This design was run with modified .lib files in place of the original ASAP7 PDK's. Gate delays, capacitances and power were changed (see the excerpt below), so these are not the results of the original ASAP7. The PDK's .lef, .gds and wire RC files are unchanged.

<file path="src/rtl/priority_enc_arb.sv">
// priority_enc_arb: registered priority encoder / arbiter for WIDTH request
// lines with a valid/ready output handshake.
// Channel k is D[WIDTH-1-k]: the MSB of D is channel 0. The gnt output uses
// the same bit mapping.
// Optional feature macro: PE_RR_EN. When it is defined, the block gains an
// rr_mode port and a round-robin pointer. When it is undefined, the block is
// fixed-priority only.
module priority_enc_arb #(
  parameter int WIDTH = 8,
  parameter int IW    = (WIDTH > 1) ? $clog2(WIDTH) : 1
) (
  input  logic             clk,
  input  logic             rst,
  input  logic [WIDTH-1:0] D,
`ifdef PE_RR_EN
  input  logic             rr_mode,
`endif
  input  logic             ready,
  output logic [IW-1:0]    Y,
  output logic [WIDTH-1:0] gnt,
  output logic             valid
);

  logic [IW-1:0]    r_y;
  logic [WIDTH-1:0] r_gnt;
  logic             r_valid;

  logic             w_load;
  logic             w_any;
  logic [WIDTH-1:0] w_req_ch;    // bit k = request of channel k
  logic [IW-1:0]    w_fix_ch;    // lowest-numbered active channel
  logic [IW-1:0]    w_sel_ch;    // channel granted on this load
  logic [WIDTH-1:0] w_gnt_ch;    // one-hot grant, bit k = channel k
  logic [WIDTH-1:0] w_gnt_next;  // one-hot grant in D bit order

  assign Y     = r_y;
  assign gnt   = r_gnt;
  assign valid = r_valid;

  // Outputs may advance when empty or when the consumer takes the current grant.
  always_comb begin
    w_load = !r_valid || ready;
    w_any  = |D;
  end

  // Reorder requests so that bit index equals channel number.
  always_comb begin
    w_req_ch = '0;
    for (int k = 0; k < WIDTH; k++) begin
      w_req_ch[k] = D[WIDTH-1-k];
    end
  end

  // Fixed priority: scan from the highest channel down so that the lowest one wins.
  always_comb begin
    w_fix_ch = '0;
    for (int k = WIDTH - 1; k >= 0; k--) begin
      if (w_req_ch[k]) begin
        w_fix_ch = IW'(k);
      end else begin
        w_fix_ch = w_fix_ch;
      end
    end
  end

`ifdef PE_RR_EN
  logic [IW-1:0]    r_ptr;
  logic [WIDTH-1:0] w_req_rot;   // bit i = channel (ptr + i) mod WIDTH
  logic [IW-1:0]    w_rot_off;   // offset of the first active channel after ptr
  logic [IW:0]      w_rr_sum;
  logic [IW-1:0]    w_rr_ch;
  logic [IW-1:0]    w_ptr_next;

  // Round-robin: rotate requests so that ptr sits at bit 0, pick the first
  // active bit, then map the offset back to a channel number.
  always_comb begin
    w_req_rot = WIDTH'({w_req_ch, w_req_ch} >> r_ptr);
    w_rot_off = '0;
    for (int i = WIDTH - 1; i >= 0; i--) begin
      if (w_req_rot[i]) begin
        w_rot_off = IW'(i);
      end else begin
        w_rot_off = w_rot_off;
      end
    end
    w_rr_sum = {1'b0, r_ptr} + {1'b0, w_rot_off};
    if (w_rr_sum >= (IW+1)'(WIDTH)) begin
      w_rr_ch = IW'(w_rr_sum - (IW+1)'(WIDTH));
    end else begin
      w_rr_ch = w_rr_sum[IW-1:0];
    end
  end

  // Select the arbitration mode and compute the pointer that follows the grant.
  always_comb begin
    if (rr_mode) begin
      w_sel_ch = w_rr_ch;
    end else begin
      w_sel_ch = w_fix_ch;
    end
    if (w_sel_ch == IW'(WIDTH - 1)) begin
      w_ptr_next = '0;
    end else begin
      w_ptr_next = w_sel_ch + IW'(1);
    end
  end

  // The pointer moves only when a round-robin grant is loaded.
  // In fixed mode it keeps its saved value.
  always_ff @(posedge clk or posedge rst) begin
    if (rst) begin
      r_ptr <= '0;
    end else if (w_load && w_any && rr_mode) begin
      r_ptr <= w_ptr_next;
    end else begin
      r_ptr <= r_ptr;
    end
  end
`else
  // Fixed-priority-only build: the lowest active channel always wins.
  always_comb begin
    w_sel_ch = w_fix_ch;
  end
`endif

  // Build the one-hot grant and map it back to D bit order.
  always_comb begin
    w_gnt_ch   = {{(WIDTH-1){1'b0}}, 1'b1} << w_sel_ch;
    w_gnt_next = '0;
    for (int k = 0; k < WIDTH; k++) begin
      w_gnt_next[WIDTH-1-k] = w_gnt_ch[k];
    end
  end

  // Output registers: load a new grant, or clear when there is no request.
  // Otherwise hold through a stall.
  always_ff @(posedge clk or posedge rst) begin
    if (rst) begin
      r_valid <= 1'b0;
      r_y     <= '0;
      r_gnt   <= '0;
    end else if (w_load) begin
      if (w_any) begin
        r_valid <= 1'b1;
        r_y     <= w_sel_ch;
        r_gnt   <= w_gnt_next;
      end else begin
        r_valid <= 1'b0;
        r_y     <= '0;
        r_gnt   <= '0;
      end
    end else begin
      r_valid <= r_valid;
      r_y     <= r_y;
      r_gnt   <= r_gnt;
    end
  end

endmodule

</file>
<file path="config.mk">
export PLATFORM = asap7
export DESIGN_NAME = priority_enc_arb
export DESIGN_NICKNAME = d
export VERILOG_FILES = /design/src/rtl/priority_enc_arb.sv
export SDC_FILE = /design/constraint.sdc
export NUM_CORES = 1
export LEC_CHECK = 0
export BC_NLDM_LIB_FILES = /design/modified/asap7sc7p5t_AO_RVT_FF_nldm_211120.lib /design/modified/asap7sc7p5t_INVBUF_RVT_FF_nldm_220122.lib /design/modified/asap7sc7p5t_OA_RVT_FF_nldm_211120.lib /design/modified/asap7sc7p5t_SIMPLE_RVT_FF_nldm_211120.lib /design/modified/asap7sc7p5t_SEQ_RVT_FF_nldm_220123.lib
export BUFFER_PORTS_ARGS = -buffer_cell BUFx4_ASAP7_75t_R
export CORE_MARGIN = 1.2
export CORE_UTILIZATION = 40
export CORNER = BC
export CTS_CLUSTER_DIAMETER = 10
export CTS_CLUSTER_SIZE = 24
export DETAILED_ROUTE_END_ITERATION = 10
export PLACE_DENSITY = 0.64
export SYNTH_ARGS = -nofsm -noshare
export SYNTH_HDL_FRONTEND = slang
export SYNTH_SLANG_ARGS = --single-unit
</file>
<file path="constraint.sdc">
# times in ps, capacitances in fF
create_clock -name clk -period 180 [get_ports clk]
set_input_delay 0 -clock clk [delete_from_list [all_inputs] [get_ports clk]]
set_output_delay 0 -clock clk [all_outputs]
set_load 2 [all_outputs]
</file>
<file path="asap7_excerpts/config.mk">
# Excerpt of asap7/config.mk
# A value set with ?= is a default, which the design's own settings replace.
export DONT_USE_CELLS          = *x1p*_ASAP7* *xp*_ASAP7*
export DONT_USE_CELLS          += SDF* ICG*
export IO_PLACER_H             ?= M4
export IO_PLACER_V             ?= M5
export PLACE_DENSITY ?= 0.60
export MIN_ROUTING_LAYER       ?= M2
export MIN_CLK_ROUTING_LAYER   ?= M4
export MAX_ROUTING_LAYER       ?= M7
</file>
<file path="asap7_excerpts/tech.lef">
# Excerpt of asap7/lef/asap7_tech_1x_201209.lef
LAYER M2
  TYPE ROUTING ;
  DIRECTION HORIZONTAL ;
  WIDTH 0.018 ;
  PITCH 0.045 0.036 ;
END M2
LAYER M3
  TYPE ROUTING ;
  DIRECTION VERTICAL ;
  PITCH 0.036 ;
  WIDTH 0.018 ;
END M3
LAYER M4
  TYPE ROUTING ;
  DIRECTION HORIZONTAL ;
  PITCH 0.048 ;
  WIDTH 0.024 ;
END M4
LAYER M5
  TYPE ROUTING ;
  DIRECTION VERTICAL ;
  PITCH 0.048 ;
  WIDTH 0.024 ;
END M5
LAYER M6
  TYPE ROUTING ;
  DIRECTION HORIZONTAL ;
  PITCH 0.064 ;
  WIDTH 0.032 ;
END M6
LAYER M7
  TYPE ROUTING ;
  DIRECTION VERTICAL ;
  PITCH 0.064 ;
  WIDTH 0.032 ;
  TYPE ROUTING ;
  DIRECTION VERTICAL ;
END M7
# Excerpt of asap7/lef/asap7sc7p5t_28_R_1x_220121a.lef
SITE asap7sc7p5t
  CLASS CORE ;
  SIZE 0.054 BY 0.270 ;
END asap7sc7p5t
</file>
<file path="asap7_excerpts/setRC.tcl">
# Excerpt of asap7/setRC.tcl
# Resistance in kohm and capacitance in fF, per um of wire. Final timing uses extracted values instead.
set_layer_rc -layer M2 -resistance 4.62311E-02 -capacitance 1.84542E-01
set_layer_rc -layer M3 -resistance 3.63251E-02 -capacitance 1.53955E-01
set_layer_rc -layer M4 -resistance 2.03083E-02 -capacitance 1.89434E-01
set_layer_rc -layer M5 -resistance 1.93005E-02 -capacitance 1.71593E-01
set_layer_rc -layer M6 -resistance 1.18619E-02 -capacitance 1.76146E-01
set_layer_rc -layer M7 -resistance 1.25311E-02 -capacitance 1.47030E-01
set_wire_rc -signal -resistance 3.23151E-02 -capacitance 1.73323E-01
set_wire_rc -clock -resistance 5.13971E-02 -capacitance 1.44549E-01
</file>
<file path="asap7_excerpts/modified/cells.lib">
/* Modified .lib (not the original ASAP7 values) */
/* An excerpt, not the whole library; the values are the modified ones that the flow read. Cells:
   for some kinds of gate, the type with the most total area after synthesis of run 1. Some cells of
   the worst setup path after synthesis of run 1 are included. Some of that path's arcs have their
   delay table, with only the index points near the path's slews and loads. Of an arc's conditions,
   only those that set its delay on the path are kept. Further tables are examples, with their first
   few index points only. Units and nominal conditions, the same in each file, are given once. Other
   cells, attributes and tables are omitted. */
/* /design/modified/asap7sc7p5t_AO_RVT_FF_nldm_211120.lib (modified) */
library (asap7sc7p5t_AO_RVT_FF_nldm_211120) {
  delay_model : table_lookup;
  capacitive_load_unit (1,ff);
  leakage_power_unit : "1pW";
  time_unit : "1ps";
  voltage_unit : "1V";
  input_threshold_pct_fall : 50;
  input_threshold_pct_rise : 50;
  nom_voltage : 0.77;
  output_threshold_pct_fall : 50;
  output_threshold_pct_rise : 50;
  slew_lower_threshold_pct_fall : 10;
  slew_lower_threshold_pct_rise : 10;
  slew_upper_threshold_pct_fall : 90;
  slew_upper_threshold_pct_rise : 90;
  lu_table_template (delay_template_7x7_x1) {
    variable_1 : input_net_transition;
    variable_2 : total_output_net_capacitance;
  }
  power_lut_template (power_template_7x7_x1) {
    variable_1 : input_transition_time;
    variable_2 : total_output_net_capacitance;
  }
  cell (AO21x1_ASAP7_75t_R) {
    area : 0.08748;
    leakage_power () {
      value : 130.404;
    }
    pin (Y) {
      direction : output;
      function : "(A1 * A2) + (B)";
      internal_power () {
        related_pin : "B";
        when : "(!A1 * !A2)";
        rise_power (power_template_7x7_x1) {
          index_1 ("5, 10");
          index_2 ("0.72, 1.44");
          values ( \
            "0.0996504, 0.104338", \
            "0.0948656, 0.0987232" \
          );
        }
      }
    }
    pin (A1) {
      direction : input;
      capacitance : 0.520807;
    }
    pin (A2) {
      direction : input;
      capacitance : 0.532705;
    }
    pin (B) {
      direction : input;
      capacitance : 0.532949;
    }
  }
  cell (AO32x1_ASAP7_75t_R) {
    area : 0.11664;
    pin (Y) {
      direction : output;
      function : "(A1 * A2 * A3) + (B1 * B2)";
      timing () {
        related_pin : "A3";
        timing_sense : positive_unate;
        timing_type : combinational;
        when : "(A1 * A2 * !B1 * !B2)";
        cell_rise (delay_template_7x7_x1) {
          index_1 ("10, 20");
          index_2 ("0.72, 1.44");
          values ( \
            "19.2644, 21.996", \
            "20.5997, 23.3281" \
          );
        }
      }
    }
    pin (A1) {
      direction : input;
      capacitance : 0.466984;
    }
    pin (A2) {
      direction : input;
      capacitance : 0.394579;
    }
    pin (A3) {
      direction : input;
      capacitance : 0.434656;
    }
    pin (B1) {
      direction : input;
      capacitance : 0.408164;
    }
    pin (B2) {
      direction : input;
      capacitance : 0.372195;
    }
  }
}
/* /design/modified/asap7sc7p5t_INVBUF_RVT_FF_nldm_220122.lib (modified) */
library (asap7sc7p5t_INVBUF_RVT_FF_nldm_211120) {
  lu_table_template (delay_template_7x7_x1) {
    variable_1 : input_net_transition;
    variable_2 : total_output_net_capacitance;
  }
  power_lut_template (power_template_7x7_x1) {
    variable_1 : input_transition_time;
    variable_2 : total_output_net_capacitance;
  }
  cell (BUFx2_ASAP7_75t_R) {
    area : 0.0729;
    pin (Y) {
      direction : output;
      function : "A";
      timing () {
        related_pin : "A";
        timing_sense : positive_unate;
        timing_type : combinational;
        cell_rise (delay_template_7x7_x1) {
          index_1 ("5, 10, 20");
          index_2 ("1.44, 2.88, 5.76");
          values ( \
            "11.4214, 13.4798, 17.1297", \
            "12.7938, 14.8469, 18.4991", \
            "15.2259, 17.2662, 20.9091" \
          );
        }
      }
    }
    pin (A) {
      direction : input;
      capacitance : 0.634746;
    }
  }
  cell (BUFx3_ASAP7_75t_R) {
    area : 0.08748;
    leakage_power () {
      value : 112.2;
    }
    pin (Y) {
      direction : output;
      function : "A";
    }
    pin (A) {
      direction : input;
      capacitance : 0.762864;
    }
  }
  cell (INVx1_ASAP7_75t_R) {
    area : 0.04374;
    leakage_power () {
      value : 26.093;
    }
    pin (Y) {
      direction : output;
      function : "!A";
      timing () {
        related_pin : "A";
        timing_sense : negative_unate;
        timing_type : combinational;
        cell_rise (delay_template_7x7_x1) {
          index_1 ("5, 10");
          index_2 ("0.72, 1.44");
          values ( \
            "6.69248, 9.2372", \
            "8.59699, 11.4041" \
          );
        }
      }
      internal_power () {
        related_pin : "A";
        rise_power (power_template_7x7_x1) {
          index_1 ("5, 10, 20");
          index_2 ("0.72, 1.44, 2.88");
          values ( \
            "0.120208, 0.123803, 0.126753", \
            "0.115739, 0.117903, 0.120093", \
            "0.1173, 0.118146, 0.118851" \
          );
        }
      }
    }
    pin (A) {
      direction : input;
      capacitance : 0.540136;
    }
  }
}
/* /design/modified/asap7sc7p5t_OA_RVT_FF_nldm_211120.lib (modified) */
library (asap7sc7p5t_OA_RVT_FF_nldm_211120) {
  lu_table_template (delay_template_7x7_x1) {
    variable_1 : input_net_transition;
    variable_2 : total_output_net_capacitance;
  }
  cell (OAI22x1_ASAP7_75t_R) {
    area : 0.1458;
    leakage_power () {
      value : 93.6608;
    }
    pin (Y) {
      direction : output;
      function : "(!A1 * !A2) + (!B1 * !B2)";
      timing () {
        related_pin : "A1";
        timing_sense : negative_unate;
        timing_type : combinational;
        cell_rise (delay_template_7x7_x1) {
          index_1 ("5, 10");
          index_2 ("0.72, 1.44, 2.88");
          values ( \
            "9.93568, 12.5905, 17.71", \
            "11.403, 14.05, 19.2322" \
          );
        }
      }
    }
    pin (A1) {
      direction : input;
      capacitance : 0.994041;
    }
    pin (A2) {
      direction : input;
      capacitance : 1.10821;
    }
    pin (B1) {
      direction : input;
      capacitance : 0.916644;
    }
    pin (B2) {
      direction : input;
      capacitance : 1.03689;
    }
  }
}
/* /design/modified/asap7sc7p5t_SIMPLE_RVT_FF_nldm_211120.lib (modified) */
library (asap7sc7p5t_SIMPLE_RVT_FF_nldm_250407) {
  lu_table_template (delay_template_7x7) {
    variable_1 : input_net_transition;
    variable_2 : total_output_net_capacitance;
  }
  cell (AND2x2_ASAP7_75t_R) {
    area : 0.08748;
    cell_leakage_power : 122.462;
    leakage_power () {
      value : 122.462;
    }
    pin (Y) {
      direction : output;
      function : "(A * B)";
    }
    pin (A) {
      direction : input;
      capacitance : 0.51463;
    }
    pin (B) {
      direction : input;
      capacitance : 0.52508;
    }
  }
  cell (AND3x2_ASAP7_75t_R) {
    area : 0.10206;
    pin (Y) {
      direction : output;
      function : "(A * B * C)";
      timing () {
        related_pin : "A";
        timing_sense : positive_unate;
        timing_type : combinational;
        cell_rise (delay_template_7x7) {
          index_1 ("5, 10, 20");
          index_2 ("1.44, 2.88, 5.76");
          values ( \
            "20.3845, 23.4004, 28.4087", \
            "21.7164, 24.7326, 29.7348", \
            "24.5805, 27.5793, 32.5726" \
          );
        }
      }
    }
    pin (A) {
      direction : input;
      capacitance : 0.595255;
    }
    pin (B) {
      direction : input;
      capacitance : 0.557225;
    }
    pin (C) {
      direction : input;
      capacitance : 0.587421;
    }
  }
  cell (NAND2x1_ASAP7_75t_R) {
    area : 0.08748;
    cell_leakage_power : 103.692;
    leakage_power () {
      value : 103.692;
    }
    pin (Y) {
      direction : output;
      function : "(!A) + (!B)";
      timing () {
        related_pin : "A";
        timing_sense : negative_unate;
        timing_type : combinational;
        cell_rise (delay_template_7x7) {
          index_1 ("5, 10, 20");
          index_2 ("0.72, 1.44");
          values ( \
            "6.5917, 8.29362", \
            "7.98488, 9.69697", \
            "10.4502, 12.4873" \
          );
        }
      }
    }
    pin (A) {
      direction : input;
      capacitance : 0.960292;
    }
    pin (B) {
      direction : input;
      capacitance : 0.961689;
    }
  }
  cell (NOR2x1_ASAP7_75t_R) {
    area : 0.08748;
    cell_leakage_power : 54.13;
    leakage_power () {
      value : 54.13;
    }
    pin (Y) {
      direction : output;
      function : "(!A * !B)";
      timing () {
        related_pin : "A";
        timing_sense : negative_unate;
        timing_type : combinational;
        cell_rise (delay_template_7x7) {
          index_1 ("5, 10");
          index_2 ("0.72, 1.44, 2.88");
          values ( \
            "6.38392, 8.16131, 11.6376", \
            "7.53061, 9.36473, 12.8585" \
          );
        }
      }
    }
    pin (A) {
      direction : input;
      capacitance : 1.03497;
    }
    pin (B) {
      direction : input;
      capacitance : 1.04898;
    }
  }
  cell (OR2x2_ASAP7_75t_R) {
    area : 0.08748;
    cell_leakage_power : 137.771;
    leakage_power () {
      value : 137.771;
    }
    pin (Y) {
      direction : output;
      function : "(A) + (B)";
      timing () {
        related_pin : "B";
        timing_sense : positive_unate;
        timing_type : combinational;
        cell_rise (delay_template_7x7) {
          index_1 ("10, 20, 40, 80");
          index_2 ("1.44, 2.88, 5.76");
          values ( \
            "16.8482, 19.4752, 24.1182", \
            "19.9576, 22.5817, 27.2271", \
            "24.2852, 26.98, 31.7003", \
            "29.9826, 32.805, 37.6051" \
          );
        }
      }
    }
    pin (A) {
      direction : input;
      capacitance : 0.597084;
    }
    pin (B) {
      direction : input;
      capacitance : 0.594924;
    }
  }
  cell (TIEHIx1_ASAP7_75t_R) {
    area : 0.04374;
    cell_leakage_power : 1.15025;
    leakage_power () {
      value : 1.15025;
    }
    pin (H) {
      direction : output;
      function : "1";
    }
  }
}
/* /design/modified/asap7sc7p5t_SEQ_RVT_FF_nldm_220123.lib (modified) */
library (asap7sc7p5t_SEQ_RVT_FF_nldm_220123) {
  lu_table_template (delay_template_7x7) {
    variable_1 : input_net_transition;
    variable_2 : total_output_net_capacitance;
  }
  power_lut_template (passive_power_template_7x1) {
    variable_1 : input_transition_time;
  }
  cell (DFFASRHQNx1_ASAP7_75t_R) {
    area : 0.37908;
    leakage_power () {
      value : 207.831;
    }
    pin (QN) {
      direction : output;
      function : "IQN";
      timing () {
        related_pin : "CLK";
        timing_sense : non_unate;
        timing_type : rising_edge;
        cell_rise (delay_template_7x7) {
          index_1 ("5, 10");
          index_2 ("0.72, 1.44, 2.88, 5.76");
          values ( \
            "36.205, 39.6663, 45.3793, 54.8637", \
            "37.6898, 41.161, 46.8767, 56.3592" \
          );
        }
      }
    }
    pin (CLK) {
      direction : input;
      capacitance : 0.548436;
      internal_power () {
        when : "(!D * !RESETN * !SETN * !QN)";
        rise_power (passive_power_template_7x1) {
          index_1 ("5, 10");
          values ( \
            "0.284325, 0.280211" \
          );
        }
      }
    }
    pin (D) {
      direction : input;
      capacitance : 0.679538;
    }
    pin (RESETN) {
      direction : input;
      capacitance : 0.875171;
    }
    pin (SETN) {
      direction : input;
      capacitance : 1.26926;
    }
    ff (IQN,IQNN) {
      clear : "!SETN";
      clocked_on : "CLK";
      next_state : "!D";
      preset : "!RESETN";
    }
  }
}
</file>
Results with the modified .lib:
== Cells and area after synthesis of run 1, for the excerpt's cell types ==
Instances and area
  DFFASRHQNx1: count 12, total area 4.549 µm²
  INVx1: count 16, total area 0.700 µm²
  AO21x1: count 7, total area 0.612 µm²
  AO32x1: count 5, total area 0.583 µm²
  AND2x2: count 4, total area 0.350 µm²
  NOR2x1: count 4, total area 0.350 µm²
  OR2x2: count 4, total area 0.350 µm²
  BUFx3: count 2, total area 0.175 µm²
  NAND2x1: count 2, total area 0.175 µm²
  BUFx2: count 2, total area 0.146 µm²
  OAI22x1: count 1, total area 0.146 µm²
  AND3x2: count 1, total area 0.102 µm²
  TIEHIx1: count 1, total area 0.044 µm²
  other types (7): count 11, total area 1.021 µm²
  all cells: count 72, total area 9.302 µm²

== Cell delays on the worst setup path before layout of run 1 ==
OpenSTA, ideal clock, no wires.
Launch
  path type: register to register
  launch clock arrival: 0.0 ps
Arcs
  DFFASRHQNx1: timing arc CLK->QN, transitions rise->rise, input slew 0.0 ps, output load 2.18 fF, arc delay 41.1 ps, output arrival 41.1 ps
  OR2x2: timing arc B->Y, transitions rise->rise, input slew 22.6 ps, output load 4.46 fF, arc delay 25.7 ps, output arrival 66.8 ps
  AND3x2: timing arc A->Y, transitions rise->rise, input slew 18.6 ps, output load 2.80 fF, arc delay 27.0 ps, output arrival 93.9 ps
  AO32x1: timing arc A3->Y, transitions rise->rise, input slew 15.0 ps, output load 0.63 fF, arc delay 19.6 ps, output arrival 113.5 ps
  BUFx2: timing arc A->Y, transitions rise->rise, input slew 10.8 ps, output load 0.68 fF, arc delay 11.9 ps, output arrival 125.4 ps
End of the path
  arrival: 125.4 ps
  required time: 165.8 ps
  path slack: 40.4 ps

Results with the modified .lib:
==> metrics list, run 1 <==
- Run status: finished, final reports clean
- Entering global routing, the biggest net connects 13 pins.
- The first global-routing pass estimated ~320 um of wire.
- Yosys attributes the largest share of cell area to DFFASRHQNx1_ASAP7_75t_R 49%, INVx1_ASAP7_75t_R 7.5%, AO21x1_ASAP7_75t_R 6.6%, AO32x1_ASAP7_75t_R 6.3%, AND2x2_ASAP7_75t_R 3.8%.
- Worst Max-Slew Pin Slew: slightly above 100 ps
- Fill count: 126
* Bufs on Longest Clock Path: 2
* Unique cell type count in the Yosys netlist: 20
* Sequential share of power: 0.381
- Number of setup violations in the final report: 0
* Starting density of the core: 0.426
- The total overflow left after global routing is 0.
* Top cell type's share of synthesized area: 0.489
- Kind of start point of the critical path: flop
- Detailed placement ended at an HPWL of 153 um.
* Leak Pwr: 7.12 nW
- Vias per cell: 5.07
- Antenna diodes: 0
- Area of the mapped netlist: 9.30 sq um
* Ports placed on the boundary: 23
- Chip Width: 7.22 um
* Port Buffer Count: 22
- From bottom edge to top edge, the die measures 7.22 um.
* Final Net Count: about 120
* Areal power density over the cells: 12200 mW/mm^2
* Asr flop ratio synth: 1.00
- CP Max Fanout: 7
- Clock skew after layout: 1.10 ps
* Switching power: 0.0000586 W
* Count of standard-cell rows: 17
* Setup crit end kind: flop
- The design draws 0.000161 W.
* Setup repair after global routing missed its margin: no
- With fillers left out, the area of the finished cells amounts to 13.2 sq um.
- Final weighted congestion of routability-driven global placement: 0.458
- Once detail routing completed, the nets flagged for antenna violations numbered 0.
- Clock-pin slew reported for the worst setup and hold paths after clock tree synthesis: 15 ps
- Highest attainable clock frequency: 7280 MHz
- Pint: 0.000102 W
* Number of warnings issued by yosys: 1
- Of the total power, the clock network draws 0.333.
- Post-synthesis cell type with the largest combined area: DFFASRHQNx1_ASAP7_75t_R
- H-Tree Depth: 1
* Area grow syn2layout: 42.0%
- In this run the tightest slew margin relative to its limit is 0.682.
- Summed over all nets, wire length on M4 after detailed routing comes to approximately 15 um.
- Placed Area: approximately 13 sq um
- Across the VDD grid, the largest voltage drop is 0.00504 V.
* Post-DR wirelength/cell: 1.30 um
* Clock tree from TritonCTS: done
- Post-Synthesis Mean Instance Area: 0.129 sq um
* Final critical-path share of the clock period: 0.763
* Total clock sinks: 12
- Final Hold Violating Endpoints: 0
- Primary flip-flop cell chosen by synthesis mapping: DFFASRHQNx1_ASAP7_75t_R
- Wire segments on M3 add up to 82 um in the final route.
* DRT iter0 DRCs: 22
- Clock network latency to the later pin of the worst-skew pair: around 26 ps
* Ratio of cells with drive above 1 in the final layout: 0.389
- Total global routing track utilization: 0.0496
- The tool flagged a number of max-cap violations equal to 0.
- The clock period could shrink to 137 ps.
* Top cell types by occurrence after synthesis: 16 x INVx1_ASAP7_75t_R, 12 x DFFASRHQNx1_ASAP7_75t_R, 7 x AO21x1_ASAP7_75t_R, 5 x AO32x1_ASAP7_75t_R
- WS Path Type: flop to flop
- After synthesis the netlist holds a flip-flop and latch count of 12.
- Drt first pass iters: 2
- Number of global-route vias before repair: 739
- The count of final max-slew check failures was 0.
- Wl on M2: 75 um
- Setup total negative slack on the finished layout was measured at 0 ps.
- In the routed design, unresolved DRC markers number 0.
* Post-Synthesis Cells: 72
* Root buffer cell: BUFx2_ASAP7_75t_R
* Hold/Removal Path Class: input pin to asynchronous set/reset pin
* Total length of routed wires: between 150 and 200 um
* Data arrival time of the critical path: 151 ps
- The die covers 52.2 sq um.
* Sequential share of the synthesized area: 0.489
* Area of the core region: around 22 sq um
- Of the total power, the share spent switching nets is 0.364.
* Inserted Clock Buffers: 3
- Summing over every cut layer, the via total after detailed routing is 720.
* Worst EP required: 194 ps
* Most common cell in the netlist: INVx1_ASAP7_75t_R
* Combinational share of power: 0.286
-- worst max-delay path, stage by stage, from the launching register on --
cell and delay (ps):
DFFASRHQNx1_ASAP7_75t_R 46, OR2x2_ASAP7_75t_R 27, AND3x2_ASAP7_75t_R 29, AO32x1_ASAP7_75t_R 21
-- state kept, by name, summed over array words and instances (netlist names) --
signal and flops:
valid 1, Y 3, gnt 8
-- metal layers --
metal,vias to the layer above,GRT usage,share of wire
M1,288,-,-
M2,374,0.111,0.41
M3,42,0.0871,0.44
M4,16,0.0213,0.081
M5,0,0.0261,0.070
M6,0,0,0
M7,-,0,0
-- cell usage in the layout, fill, tap and decap left out --
master / count
AO32x1_ASAP7_75t_R: 5
DFFASRHQNx1_ASAP7_75t_R: 12
NOR2x1_ASAP7_75t_R: 4
OAI22x1_ASAP7_75t_R: 1
AOI21x1_ASAP7_75t_R: 1
NAND2x1_ASAP7_75t_R: 2
AND2x2_ASAP7_75t_R: 4
BUFx4_ASAP7_75t_R: 22
TIEHIx1_ASAP7_75t_R: 12
OA21x2_ASAP7_75t_R: 1
BUFx2_ASAP7_75t_R: 7
AND3x1_ASAP7_75t_R: 1
AND3x2_ASAP7_75t_R: 1
OR3x1_ASAP7_75t_R: 2
AO21x1_ASAP7_75t_R: 7
OR2x2_ASAP7_75t_R: 4
AO22x1_ASAP7_75t_R: 2
INVx1_ASAP7_75t_R: 16
INVx2_ASAP7_75t_R: 3
AND4x1_ASAP7_75t_R: 1
-- cell type report --
class	instances	area, sq um	area share
Timing Repair Buffer	26	2.54	0.192
Sequential cell	12	4.55	0.344
Multi-Input combinational cell	36	3.51	0.266
Tie cell	12	0.525	0.0397
Inverter	19	0.875	0.0662
Clock buffer	3	0.219	0.0166
Tap cell	34	0.991	0.0751
-- final timing paths --
| check | startpoint | end | slack (ps) | cells past startpoint |
|---|---|---|---|---|
| worst min-delay path | rst | Y[1]$_DFFE_PP0P_ | 0.09 | 2 |
| max in group asynchronous | rst | valid$_DFFE_PP0P_ | 163 | 2 |
| worst min register to register | gnt[3]$_DFFE_PP0P_ | gnt[3]$_DFFE_PP0P_ | 41 | 1 |
| worst max-delay path | valid$_DFFE_PP0P_ | gnt[2]$_DFFE_PP0P_ | 43 | 3 |
| min in group clk | D[5] | gnt[5]$_DFFE_PP0P_ | 3 | 3 |
| worst max register to register | valid$_DFFE_PP0P_ | gnt[2]$_DFFE_PP0P_ | 43 | 3 |
-- cells by family after synthesis --
logic type / Yosys count / synth area share
AOI/OAI and AO/OA: 17 / 0.196
buffers and inverters: 23 / 0.129
DFF: 12 / 0.489
other: 1 / 0.00470
and+or+nand+nor: 19 / 0.182
-- repair_timing --
item | 4_1_cts | 5_1_grt
hold buffers | 3 | 1
endpoints found under the hold margin | 3 | 1
setup buffers | 0 | 0
gates resized for setup | 0 | 0
-- per-stage QoR --
stage	cells	util	hold slack, ps	setup WS [ps]
after floorplan	83	-	3.27	40.4
after global placement	135	0.582	22.2	46.1
after detailed placement	135	0.582	22.6	44.4
after CTS	141	0.602	0.664	42.6
after global routing	142	0.606	2.35	37.3
final	142	0.606	0.0870	42.6
-- power groups by stage --
stage / clock network (W) / registers (W) / logic [W]
finish: 0.0000536 / 0.0000614 / 0.0000460
floorplan: 0 / 0.0000626 / 0.0000253
CTS: 0.0000535 / 0.0000615 / 0.0000458
global placement: 0 / 0.0000627 / 0.0000444
global route: 0.0000585 / 0.0000616 / 0.0000492
detailed placement: 0 / 0.0000629 / 0.0000444
Note: power is estimated with default switching activity, not from simulation.
==> inputs of run 2 (changes only) <==
PLACE_DENSITY = 0.66   (was 0.64)
clock period = 125 ps   (was 180 ps; I/O delays follow)
Results with the modified .lib:
==> metrics list, run 2 (synthesis gave the netlist of run 1 again) <==
- The run finished, with violations left.
- Violations in the final reports: negative hold slack
- Data arrival time of the critical path: roughly 140 ps
- For this run, the detailed router's first-pass iteration total came to 3.
* Number of flip-flops in the largest register: 8
* Worst Max-Slew Pin Slew: 102 ps
- Chip Width: 7.22 um
- Measured along the y axis, the die boundary spans 7.22 um.
- Clock tree synthesis selected as its root buffer the cell BUFx2_ASAP7_75t_R.
- Once detailed placement completed, the half-perimeter wirelength came to 151 um.
* Switching power: 0.0000906 W
- The number of global-route vias before repair came to approximately 740.
- Summing over every cut layer, the via total after detailed routing is 723.
- Wires add up to around 180 um.
- Clock tree from TritonCTS: done
* Total global routing track utilization: 0.0488
* Number of setup violations in the final report: 0
* Routed M3 length: 79 um
- Final Hold Violating Endpoints: 5
- Hold timing on the final database bottoms out at a slack of -0.440 ps.
- WS Path Type: flop to flop
* Ports placed on the boundary: 23
- The worst-case IR drop observed on VDD is 0.00601 V.
* Sequential share of power: 0.365
- Routability-driven placement finished with a final weighted congestion of 0.454.
* Vias per cell: 4.95
- The region available for standard cell placement spans 21.8 sq um.
- In the final routing, the length of wire on M2 measures approximately 74 um.
- In this run the core area contains 17 standard-cell rows.
* Setup TNS Final: 0 ps
* Setup repair after global routing missed its margin: yes
* Hold/Removal Path Class: input pin to asynchronous set/reset pin
* Post-DR wirelength/cell: 1.25 um
- Summed over all cells, the static leakage comes to 7.56 nW.
- Port Buffer Count: 22
- Of the available clock period, the critical path in the final layout requires 0.986.
* Starting density of the core: 0.426
- The tool flagged a number of max-cap violations equal to 0.
* Antenna diodes: 0
* GRT Residual Overflow: 0
- Final core occ: 0.628
* Total clock sinks: 12
- Measured against its own limit, the worst slew margin works out to 0.680.
- The worst setup path is captured at a flop.
- The count of cells in the finished layout, fillers not included, comes to 146.
- Clock-pin slew reported for the worst setup and hold paths after clock tree synthesis: roughly 16 ps
- The die covers around 52 sq um.
* Inserted Clock Buffers: 3
* Bufs on Longest Clock Path: 2
* Clock skew after layout: 1.62 ps
- After detailed routing, the number of remaining DRC violations is 0.
* Areal power density over the cells: 17600 mW/mm^2
- The multi-input combinational cells in the finished layout cover a total of 3.67 sq um.
* Final critical-path required period: 123 ps
- CP Max Fanout: 5
* Highest attainable clock frequency: 8110 MHz
- Of the total power, combinational logic draws 0.285.
- In this run, the number of DRC markers left after iteration 0 of detailed routing was 27.
- Once placement completed, the tool counted placed cells totaling 137.
- Switching share of power: 0.375
* Register area: 4.55 sq um
- The library cells used most frequently in the layout, excluding fill and tap cells, are 22 x BUFx4_ASAP7_75t_R, 15 x INVx1_ASAP7_75t_R, 12 x DFFASRHQNx1_ASAP7_75t_R, 12 x TIEHIx1_ASAP7_75t_R.
- Ratio of cells with drive above 1 in the final layout: 0.429
* Final Net Count: between 100 and 150
* Largest net degree at the start of global routing: 13
* H-Tree Depth: 1
- Worst EP required: 141 ps
- Pint: roughly 0.00015 W
* Clock network latency to the later pin of the worst-skew pair: 27 ps
- The count of final max-slew check failures came to 0.
- The first global-routing pass estimated approximately 310 um of wire.
- Count of nets left with antenna violations after detail routing: 0
- The filler cells instantiated in the layout total 124.
* Area grow syn2layout: 47.3%
- Kind of start point of the critical path: flop
- Routed length on M4: 13 um
- Commonest non-fill, non-tap cell in the layout: BUFx4_ASAP7_75t_R
- Of the total power, the clock network draws 0.350.
## run 2: cell types whose count changed in the layout (fill, tap and decap cells not counted)
| cell | previous run | this run |
|---|---|---|
| INVx1_ASAP7_75t_R | 16 | 15 |
| NOR2x2_ASAP7_75t_R | 0 | 1 |
| AND3x2_ASAP7_75t_R | 1 | 0 |
| BUFx3_ASAP7_75t_R | 0 | 3 |
| AND3x4_ASAP7_75t_R | 0 | 1 |
| INVx2_ASAP7_75t_R | 3 | 5 |
| NOR2x1_ASAP7_75t_R | 4 | 3 |
## run 2: what timing repair did
item,CTS,global route
endpoints found under the setup margin,3,7
endpoints found under the hold margin,4,0
gates resized for setup,1,1
setup buffers,0,1
pin swaps,1,1
hold buffers,4,0
## run 2: worst paths after layout
check / from / to / slack (ps) / cells after the start
worst min-delay path: rst / Y[1]$_DFFE_PP0P_ / -0.4 / 2
min in group clk: ready / gnt[2]$_DFFE_PP0P_ / 1 / 3
max in group asynchronous: rst / Y[0]$_DFFE_PP0P_ / 109 / 2
worst min register to register: gnt[3]$_DFFE_PP0P_ / gnt[3]$_DFFE_PP0P_ / 40 / 1
worst max register to register: valid$_DFFE_PP0P_ / valid$_DFFE_PP0P_ / 2 / 4
worst max-delay path: valid$_DFFE_PP0P_ / valid$_DFFE_PP0P_ / 2 / 4
## run 2: worst max-delay path: stages (launching register included)
cell,delay [ps]
DFFASRHQNx1_ASAP7_75t_R,43
OR2x2_ASAP7_75t_R,26
AND3x4_ASAP7_75t_R,21
INVx2_ASAP7_75t_R,7
OR2x2_ASAP7_75t_R,14
## run 2: final cells by class
| class | instances | share of cell area |
|---|---|---|
| clock buffer | 3 | 0.0160 |
| clock inverter | 1 | 0.00426 |
| sequential | 12 | 0.332 |
| tie | 12 | 0.0383 |
| inverter | 19 | 0.0649 |
| multi-input combinational | 36 | 0.268 |
| timing repair buffer | 29 | 0.204 |
| tap | 34 | 0.0723 |
## run 2: power groups by stage
| stage | clock (W) | combinational, W | sequential [W] |
|---|---|---|---|
| global route | 0.0000928 | 0.0000735 | 0.0000885 |
| CTS | 0.0000868 | 0.0000683 | 0.0000882 |
| global placement | 0 | 0.0000650 | 0.0000903 |
| finish | 0.0000844 | 0.0000689 | 0.0000882 |
| floorplan | 0 | 0.0000369 | 0.0000901 |
| detailed placement | 0 | 0.0000655 | 0.0000904 |
## run 2: layer usage
layer  GRT usage  vias to the layer above  share of wire
M1             -                      295              -
M2         0.104                      375           0.41
M5        0.0353                        0          0.077
M6             0                        0              0
M7             0                        -              0
M4        0.0205                       15          0.071
M3        0.0840                       38           0.43
## run 2: stage by stage
step / power (W) / instance area (sq um) / worst slack, ps / hold slack, ps
after CTS: 0.000243 / 13.6 / -0.918 / 0.247
after global placement: 0.000155 / 13.0 / 2.12 / 22.0
after floorplan: 0.000127 / 9.89 / -12.3 / 3.27
final: 0.000242 / 13.7 / 1.76 / -0.440
after global routing: 0.000255 / 13.7 / -3.49 / 1.21
after detailed placement: 0.000156 / 13.0 / -0.298 / 22.3
